===== src/rtl/seg7_scan_controller_if.sv =====
// Load channel of the 7-segment scan controller: one nibble per digit,
// transferred with a valid/ready handshake.
interface seg7_scan_controller_if #(
    parameter int NUM_DIGITS = 4
);
    logic                    load_valid;
    logic                    load_ready;
    logic [4*NUM_DIGITS-1:0] load_data;

    modport master (output load_valid, output load_data, input load_ready);
    modport slave  (input load_valid, input load_data, output load_ready);
endinterface


===== src/rtl/seg7_scan_controller.sv =====
// Time-multiplexed scan controller for a bank of 7-segment digits with
// per-slot blanking and frame-aligned display updates.
module seg7_scan_controller #(
    parameter int  NUM_DIGITS       = 4,
    parameter int  CLK_DIV          = 100000,
    parameter int  BLANK_CYCLES     = 16,
    parameter bit  ANODE_ACTIVE_LOW = 1'b1,
    localparam int IDX_W            = (NUM_DIGITS > 1) ? $clog2(NUM_DIGITS) : 1
) (
    input  logic                     clk,
    input  logic                     rst,
    seg7_scan_controller_if.slave    load_if,
    input  logic [NUM_DIGITS-1:0]    digit_en,
    output logic [3:0]               digit_nibble,
    output logic [NUM_DIGITS-1:0]    anode,
    output logic [IDX_W-1:0]         digit_idx,
    output logic                     frame_done
);

    localparam int MAX_LEN = (CLK_DIV > BLANK_CYCLES) ? CLK_DIV : BLANK_CYCLES;
    localparam int CNT_W   = (MAX_LEN > 1) ? $clog2(MAX_LEN) : 1;

    localparam logic [CNT_W-1:0]      BLANK_LAST = CNT_W'(BLANK_CYCLES - 1);
    localparam logic [CNT_W-1:0]      SHOW_LAST  = CNT_W'(CLK_DIV - 1);
    localparam logic [IDX_W-1:0]      IDX_LAST   = IDX_W'(NUM_DIGITS - 1);
    localparam logic [NUM_DIGITS-1:0] ANODE_OFF  =
        ANODE_ACTIVE_LOW ? {NUM_DIGITS{1'b1}} : {NUM_DIGITS{1'b0}};

    typedef enum logic {
        ST_BLANK,
        ST_SHOW
    } state_e;

    state_e                    state_q, state_d;
    logic [CNT_W-1:0]          cnt_q, cnt_d;
    logic [IDX_W-1:0]          idx_q, idx_d;
    logic [4*NUM_DIGITS-1:0]   display_q, display_d;
    logic [4*NUM_DIGITS-1:0]   pending_q, pending_d;
    logic                      pending_valid_q, pending_valid_d;
    logic [3:0]                nibble_q, nibble_d;
    logic [NUM_DIGITS-1:0]     anode_q, anode_d;
    logic                      frame_done_q, frame_done_d;

    logic                      accept;
    logic                      last_show;
    logic [NUM_DIGITS-1:0]     sel;
    logic [NUM_DIGITS-1:0]     show_mask;

    assign load_if.load_ready = ~pending_valid_q;
    assign accept             = load_if.load_valid & ~pending_valid_q;
    assign last_show          = (state_q == ST_SHOW) && (idx_q == IDX_LAST)
                                && (cnt_q == SHOW_LAST);

    // Outputs are computed from the next-state values so that the registered
    // anode/nibble change on the same edge that enters each state.
    always_comb begin
        // NOTE: every signal written here gets a default first; a missed branch
        // would otherwise infer a latch.
        state_d         = state_q;
        cnt_d           = cnt_q + 1'b1;
        idx_d           = idx_q;
        display_d       = display_q;
        pending_d       = pending_q;
        pending_valid_d = pending_valid_q;

        case (state_q)
            ST_BLANK: begin
                if (cnt_q == BLANK_LAST) begin
                    state_d = ST_SHOW;
                    cnt_d   = '0;
                end
            end
            ST_SHOW: begin
                if (cnt_q == SHOW_LAST) begin
                    state_d = ST_BLANK;
                    cnt_d   = '0;
                    idx_d   = (idx_q == IDX_LAST) ? '0 : idx_q + 1'b1;
                end
            end
            default: begin
                state_d = ST_BLANK;
                cnt_d   = '0;
            end
        endcase

        // Accept is impossible while pending is full, so the two branches never collide.
        if (last_show && pending_valid_q) begin
            display_d       = pending_q;
            pending_valid_d = 1'b0;
        end else if (accept) begin
            pending_d       = load_if.load_data;
            pending_valid_d = 1'b1;
        end

        nibble_d     = display_d[{idx_d, 2'b00} +: 4];
        sel          = NUM_DIGITS'(1) << idx_d;
        show_mask    = (state_d == ST_SHOW) ? (sel & digit_en) : '0;
        anode_d      = ANODE_ACTIVE_LOW ? ~show_mask : show_mask;
        frame_done_d = (state_d == ST_SHOW) && (idx_d == IDX_LAST)
                       && (cnt_d == SHOW_LAST);
    end

    // NOTE: sequential state uses non-blocking assignments only, so every
    // register samples the pre-edge values regardless of statement order.
    always_ff @(posedge clk) begin
        if (rst) begin
            state_q         <= ST_BLANK;
            cnt_q           <= '0;
            idx_q           <= '0;
            // NOTE: the display bank is reset explicitly so the first frame after
            // reset shows zeros instead of whatever was latched before.
            display_q       <= '0;
            pending_q       <= '0;
            pending_valid_q <= 1'b0;
            nibble_q        <= '0;
            anode_q         <= ANODE_OFF;
            frame_done_q    <= 1'b0;
        end else begin
            state_q         <= state_d;
            cnt_q           <= cnt_d;
            idx_q           <= idx_d;
            display_q       <= display_d;
            pending_q       <= pending_d;
            pending_valid_q <= pending_valid_d;
            nibble_q        <= nibble_d;
            anode_q         <= anode_d;
            frame_done_q    <= frame_done_d;
        end
    end

    assign digit_nibble = nibble_q;
    assign anode        = anode_q;
    assign digit_idx    = idx_q;
    assign frame_done   = frame_done_q;

endmodule


===== src/flat_wrapper.sv =====
// flat-port wrapper written by rule: the top's interface ports become plain ports
module seg7_scan_controller_flat 
#(
    parameter int  NUM_DIGITS       = 4,
    parameter int  CLK_DIV          = 100000,
    parameter int  BLANK_CYCLES     = 16,
    parameter bit  ANODE_ACTIVE_LOW = 1'b1,
    localparam int IDX_W            = (NUM_DIGITS > 1) ? $clog2(NUM_DIGITS) : 1
)
  (clk, rst, digit_en, digit_nibble, anode, digit_idx, frame_done, load_if_load_valid, load_if_load_data, load_if_load_ready);
  seg7_scan_controller_if #(.NUM_DIGITS(NUM_DIGITS)) load_if_i ();
  input  logic clk;
  input  logic rst;
  input  logic [NUM_DIGITS-1:0] digit_en;
  output logic [3:0] digit_nibble;
  output logic [NUM_DIGITS-1:0] anode;
  output logic [IDX_W-1:0] digit_idx;
  output logic frame_done;
  input wire logic [$bits(load_if_i.load_valid)-1:0] load_if_load_valid;
  input wire logic [$bits(load_if_i.load_data)-1:0] load_if_load_data;
  output wire logic [$bits(load_if_i.load_ready)-1:0] load_if_load_ready;
  assign load_if_i.load_valid = load_if_load_valid;
  assign load_if_i.load_data = load_if_load_data;
  assign load_if_load_ready = load_if_i.load_ready;
  seg7_scan_controller #(.NUM_DIGITS(NUM_DIGITS), .CLK_DIV(CLK_DIV), .BLANK_CYCLES(BLANK_CYCLES), .ANODE_ACTIVE_LOW(ANODE_ACTIVE_LOW)) u_core (.clk(clk), .rst(rst), .load_if(load_if_i), .digit_en(digit_en), .digit_nibble(digit_nibble), .anode(anode), .digit_idx(digit_idx), .frame_done(frame_done));
endmodule

===== config.mk =====
export PLATFORM = ihp-sg13g2
export DESIGN_NAME = seg7_scan_controller_flat
export DESIGN_NICKNAME = d
export VERILOG_FILES = /design/src/rtl/seg7_scan_controller_if.sv /design/src/rtl/seg7_scan_controller.sv /design/src/flat_wrapper.sv
export SDC_FILE = /design/constraint.sdc
export NUM_CORES = 1
export LEC_CHECK = 0
export BUFFER_PORTS_ARGS = -buffer_cell sg13g2_buf_2
export CORE_ASPECT_RATIO = 1.1
export CORE_MARGIN = 17
export CORE_UTILIZATION = 45
export DETAILED_ROUTE_END_ITERATION = 10
export PLACE_DENSITY = 0.64
export SETUP_SLACK_MARGIN = 0.1
export SLEW_MARGIN = 10
export SYNTH_ARGS = -nofsm -noshare
export SYNTH_HDL_FRONTEND = slang
export SYNTH_SLANG_ARGS = --single-unit

===== constraint.sdc =====
create_clock -name clk -period 3.7 [get_ports clk]
set_input_delay 0 -clock clk [delete_from_list [all_inputs] [get_ports clk]]
set_output_delay 0 -clock clk [all_outputs]
set_load 0.03 [all_outputs]

==> flow_metrics.tcl, run 1 <==
set metrics [dict create \
    firstDrtPassIters 4 \
    finalHoldViolations 0 \
    via_per_inst 5.37 \
    port_buffers 34 \
    crit_path_max_fanout 8 \
    tapCellCount 0 \
    antenna_found_initial 0 \
    drive_above_1_share 0.123 \
    drt-total-wl_um 9300 \
    routed-wl-metal4_um 115 \
    syn_inst 317 \
    max-slew-margin-rel 0.891 \
    clock_path_buffers 2 \
    cp_data_required_time_ns 3.92 \
    yosysWarnings 1 \
    cts.htree.levels 4 \
    synth_top_area_cell "dfrbpq_1" \
    place_area_um2 6270 \
    p_total_mw 1.49 \
    fmax_ghz 0.671 \
    synth_top_area_frac 0.544 \
    crit_top_cell "nand4_1" \
    multi_input_area_um2 2310 \
    finalSetupViolCount 0 \
    io_pins 35 \
    power.leakage_nw 343 \
    cp_slowest_cell "nand4_1" \
    violations "max-fanout violations" \
    max_stage_delay_ns 0.30 \
    final_common_cell "nand2_1" \
    final_cell_mix "67 x nand2_1, 62 x dfrbpq_1, 62 x tiehi" \
    die_area_um2 21200 \
    reg2regPathDepth 6 \
    wl_metal3_um 3820 \
    arrival_ns 1.71 \
    cts_tree "built" \
    outcome "complete, but fails checks" \
    wl_metal2_um 5360 \
    layout_min_cycle_time_ns 1.49 \
    cts-root-buf "buf_4" \
    cts.sinks 62 \
    synth-seq-area-share 0.544 \
    grt_overflow 0 \
    num-nets-final 486 \
    num_rows 30 \
    drv_slew 0 \
    hold_class "input port to register" \
    insertedDiodeCount 0 \
    fin_util 0.594 \
    syn_area_per_cell_um2 17.6 \
    grt_util_all_layers 0.0684 \
    synth_seq_cells 62 \
    path_cells "nor4_2, nand4_1, buf_1, o21ai_1, nand4_1, a21o_1" \
    startpoint_type "register" \
    post_cts.repair.setup_buffers 0 \
    fp.dieH_um 151 \
    grt_pass1_wl_um 15900 \
    cellPowerDensity_nw_per_um2 209 \
    drv_fanout 1 \
    tns_ns 0 \
    core_area_um2 12000 \
    fin_crit_sh 0.403 \
    cap_violations 0 \
    ff2ff_setup_slack_ns 2.21 \
    rsz0062_at_grt "no" \
    area_delta_synth_final_pct 27.3 \
    path_clk_slew_ns 0.03 \
    yosysUniqueCellTypes 30 \
    tightest_slew_ns 0.273 \
    drcViolationCount 0 \
    synth.area.top_cells "dfrbpq_1 54%, nand2_1 8.7%, a21oi_1 5.0%" \
    grt_max_degree 17 \
    crit_path_end_kind "register" \
    drtIter0Drc 107 \
    clkLatencyLatePin_ns 0.33 \
    die_x_um 140 \
    vias 2484 \
    antenna_left 0 \
    dp_hpwl_um 6940 \
    routedWlPerCell_um 20.1 \
    finClkSkew_ns 0.00449 \
    crit_type "register to register" \
    regArea_um2 3040 \
    ir_worst_vdd_mv 3.83 \
    syn-cell-area_um2 5590 \
    whs_ns 0.0195 \
    numCtsBuffers 17 \
    fin_area_um2 7110 \
    fillCellCount 631 \
    grt_pass1_vias 2677 \
    place_congestion 0.457 \
    hold_depth 3 \
    start_util 0.467 \
]
[sequential cells by signal, summed over array words and instances, names as in the netlist]
register and flops:
u_core.anode 4, u_core.cnt_q 17, u_core.digit_idx 2, u_core.digit_nibble 4
u_core.display_q 16, u_core.frame_done 1, u_core.pending_q 16, u_core.pending_valid_q 1
u_core.state_q 1
[kinds of logic after synthesis]
group	after synthesis	synth area share
AOI/OAI and AO/OA	48	0.0821
xor gates and xnor gates	17	0.0442
buffers and inverters	18	0.0416
DFF	62	0.544
muxes	9	0.0292
other	1	0.00130
and+or+nand+nor	162	0.258
[path summary, 6_finish.rpt]
path                                         start                                end
setup / recovery        u_core.cnt_q[5]$_SDFF_PP0_  u_core.digit_nibble[2]$_SDFF_PP0_
hold / removal                                 rst     u_core.display_q[3]$_SDFF_PP0_
setup reg to reg        u_core.cnt_q[5]$_SDFF_PP0_  u_core.digit_nibble[2]$_SDFF_PP0_
hold reg to reg   u_core.pending_q[8]$_SDFFE_PP0P_     u_core.display_q[8]$_SDFF_PP0_
[critical path, delay by kind of cell, from the launching register on]
family	cells	cell delay, ns
AOI/OAI and AO/OA	2	0.26
buffers and inverters	1	0.21
DFF	1	0.22
and+or+nand+nor	3	0.69
[final cells by class]
type / count / share of cell area
Sequential cell: 62 / 0.427
Multi-Input combinational cell: 236 / 0.325
Timing Repair Buffer: 82 / 0.127
Tie cell: 62 / 0.0632
Clock buffer: 17 / 0.0551
Clock inverter: 2 / 0.00153
Inverter: 2 / 0.00153
[repair_timing]
| item | CTS | global route |
|---|---|---|
| resized for setup | 0 | 0 |
| hold endpoints to repair | 21 | 0 |
| hold buffers | 27 | 0 |
[through the flow]
step	cells	setup slack [ns]
after floorplan	378	2.47
after global placement	417	2.26
after detailed placement	417	2.23
after CTS	463	2.21
after global routing	463	2.07
final	463	2.21
[layer usage]
metal   part of all wire  up-vias  global-route usage
Metal3              0.41       19               0.101
Metal5                 0        -                   0
Metal1                 -     1378                   -
Metal4             0.012        0                   0
Metal2              0.58     1087               0.184
[synthesized netlist by cell type (all sizes together)]
master / instances
a21o: 5
nor2b: 16
tiehi: 1
nor2: 16
o21ai: 11
nand4: 23
nand3: 7
a21oi: 32
dfrbpq: 62
nor3: 4
mux2: 9
nand2: 68
nand3b: 1
xnor2: 8
xor2: 9
inv: 2
nor4: 3
and2: 16
and4: 7
buf: 16
or3: 1
[where the power goes]
group	total [mW]	switching, mW	internal (mW)
Clock	0.509	0.181	0.327
Sequential	0.922	0.00621	0.916
Combinational	0.0587	0.0288	0.0298
Total	1.49	0.216	1.27
Power figures use the tool's default switching activity.
==> run 2, diff against run 1 <==
--- a/config.mk
+++ b/config.mk
@@ -10,7 +10,7 @@
 export CORE_MARGIN = 17
 export CORE_UTILIZATION = 45
 export DETAILED_ROUTE_END_ITERATION = 10
-export PLACE_DENSITY = 0.64
+export PLACE_DENSITY = 0.67
 export SETUP_SLACK_MARGIN = 0.1
 export SLEW_MARGIN = 10
 export SYNTH_ARGS = -nofsm -noshare
==> constraint.sdc (replaced) <==
create_clock -name clk -period 1.34 [get_ports clk]
set_input_delay 0 -clock clk [delete_from_list [all_inputs] [get_ports clk]]
set_output_delay 0 -clock clk [all_outputs]
set_load 0.03 [all_outputs]
==> run 2 against run 1 <==
The run still ends with max-fanout violations unresolved. Clock-buffer cell count unchanged. Maximum frequency up 18%. Total power rose to 2.8 times the previous value. Flip-flop and latch count unchanged. Worst setup slack worse by 2.1 ns. Routed wire length up 3.2%. Core utilization up 2.0 points. Largest power group unchanged.
==> flow_metrics.tcl, run 2 (synthesized netlist as in run 1, its figures left out) <==
set metrics [dict create \
    r2r-end "u_core.digit_nibble[3]$_SDFF_PP0_" \
    outcome "complete, but fails checks" \
    io_pins 35 \
    antenna_found_initial 0 \
    final_common_cell "nand2_1" \
    startpoint_type "register" \
    grt_pass1_wl_um 15600 \
    layout_min_cycle_time_ns 1.26 \
    crit_type "register to register" \
    tapCellCount 0 \
    arrival_ns 1.48 \
    drt-total-wl_um 9600 \
    port_buffers 34 \
    ir_worst_vdd_mv 7.65 \
    grt_pass1_vias 2737 \
    fin_cells 489 \
    antenna_left 0 \
    wl_metal3_um 3800 \
    cap_violations 0 \
    routedWlPerCell_um 19.6 \
    clock_path_buffers 2 \
    power.leakage_nw 330 \
    numCtsBuffers 17 \
    grt_util_all_layers 0.0658 \
    cp_data_required_time_ns 1.56 \
    hold_class "input port to register" \
    place_congestion 0.459 \
    max-slew-margin-rel 0.886 \
    ff2ff_setup_slack_ns 0.08 \
    start_util 0.467 \
    grt_max_degree 17 \
    min_to "u_core.anode[2]$_SDFF_PP1_" \
    tightest_slew_ns 0.286 \
    core_area_um2 12000 \
    dp_hpwl_um 7160 \
    reg2regPathDepth 7 \
    cts_tree "built" \
    placed_cells 434 \
    finClkSkew_ns 0.00743 \
    area_delta_synth_final_pct 31.5 \
    hold_path.startpoint "digit_en[2]" \
    grt_overflow 0 \
    firstDrtPassIters 4 \
    die_x_um 140 \
    hold_depth 3 \
    die_area_um2 21200 \
    num-nets-final 512 \
    routed-wl-metal4_um 184 \
    insertedDiodeCount 0 \
    fin_util 0.614 \
    cts.htree.levels 4 \
    crit_path_max_fanout 7 \
    cellPowerDensity_nw_per_um2 558 \
    crit_path_end_kind "register" \
    via_per_inst 5.28 \
    drv_slew 0 \
    fin_crit_sh 0.944 \
    tns_ns 0 \
    cts-root-buf "buf_4" \
    wl_metal2_um 5610 \
    fmax_ghz 0.791 \
    fp.dieH_um 151 \
    clkLatencyLatePin_ns 0.33 \
    regMostFlops "u_core.cnt_q" \
    largest_register_ffs 17 \
    vias 2581 \
    final_cell_mix "67 x nand2_1, 62 x tiehi, 53 x dfrbpq_1" \
    drtIter0Drc 196 \
    drcViolationCount 0 \
    drv_fanout 1 \
    finalSetupViolCount 0 \
    highest_layer "Metal4" \
    drive_above_1_share 0.176 \
    violations "max-fanout violations" \
    crit_start "u_core.cnt_q[6]$_SDFF_PP0_" \
    rsz0062_at_grt "yes" \
    timing.rr.start "u_core.cnt_q[6]$_SDFF_PP0_" \
    cts.sinks 62 \
    path_clk_slew_ns 0.03 \
    num_rows 30 \
    finalHoldViolations 0 \
    top_regs "u_core.cnt_q x17, u_core.display_q x16, u_core.pending_q x16" \
]
[run 2: where the power goes]
| group | switching [mW] | internal (mW) | total, mW |
|---|---|---|---|
| Combinational | 0.0777 | 0.0765 | 0.154 |
| Sequential | 0.0162 | 2.53 | 2.55 |
| Clock | 0.500 | 0.902 | 1.40 |
| Total | 0.594 | 3.51 | 4.10 |
[run 2: worst max-delay path: stages, from the launching register on]
cell	delay, ns
dfrbpq_2	0.19
nor4_2	0.20
nand4_1	0.19
buf_2	0.15
buf_2	0.10
o21ai_1	0.09
nand4_1	0.11
a21o_1	0.13
[run 2: timing repair]
action	in CTS	in global routing
endpoints found under the hold margin	22	0
setup endpoints to repair	11	30
pin swaps	7	17
setup buffers	4	10
hold buffers	22	0
resized for setup	8	18
[run 2: routing by layer]
layer / up-vias / GRT usage
Metal1: 1425 / -
Metal2: 1125 / 0.176
Metal3: 31 / 0.0978
Metal4: 0 / 0
Metal5: - / 0
[run 2: area by class of cell]
| type | count | area (um^2) |
|---|---|---|
| Fill cell | 631 | 4630 |
| Sequential cell | 62 | 3050 |
| Multi-Input combinational cell | 236 | 2340 |
| Timing Repair Buffer | 108 | 1090 |
| Tie cell | 62 | 450 |
| Clock buffer | 17 | 392 |
| Clock inverter | 2 | 10.9 |
| Inverter | 2 | 10.9 |
[run 2: worst max-delay path by stage]
stage	end	slack, ns	cells past startpoint
2_1_floorplan	u_core.display_q[10]$_SDFF_PP0_	0.11	7
3_3_place_gp	u_core.digit_nibble[2]$_SDFF_PP0_	0.04	7
3_5_place_dp	u_core.digit_nibble[2]$_SDFF_PP0_	-0.006	7
4_1_cts	u_core.digit_nibble[2]$_SDFF_PP0_	0.08	7
5_1_grt	u_core.digit_nibble[0]$_SDFF_PP0_	0.003	7
6_report	u_core.digit_nibble[3]$_SDFF_PP0_	0.08	7
[run 2: stage by stage]
stage	area [um^2]	hold slack [ns]	setup slack (ns)	power [mW]
after CTS	7220	0.175	0.0783	4.14
after floorplan	6030	0.0807	0.111	2.63
after global routing	7350	0.179	0.00272	4.25
final	7350	0.192	0.0754	4.10
after detailed placement	6410	0.148	-0.00565	2.68
after global placement	6410	0.147	0.0387	2.68
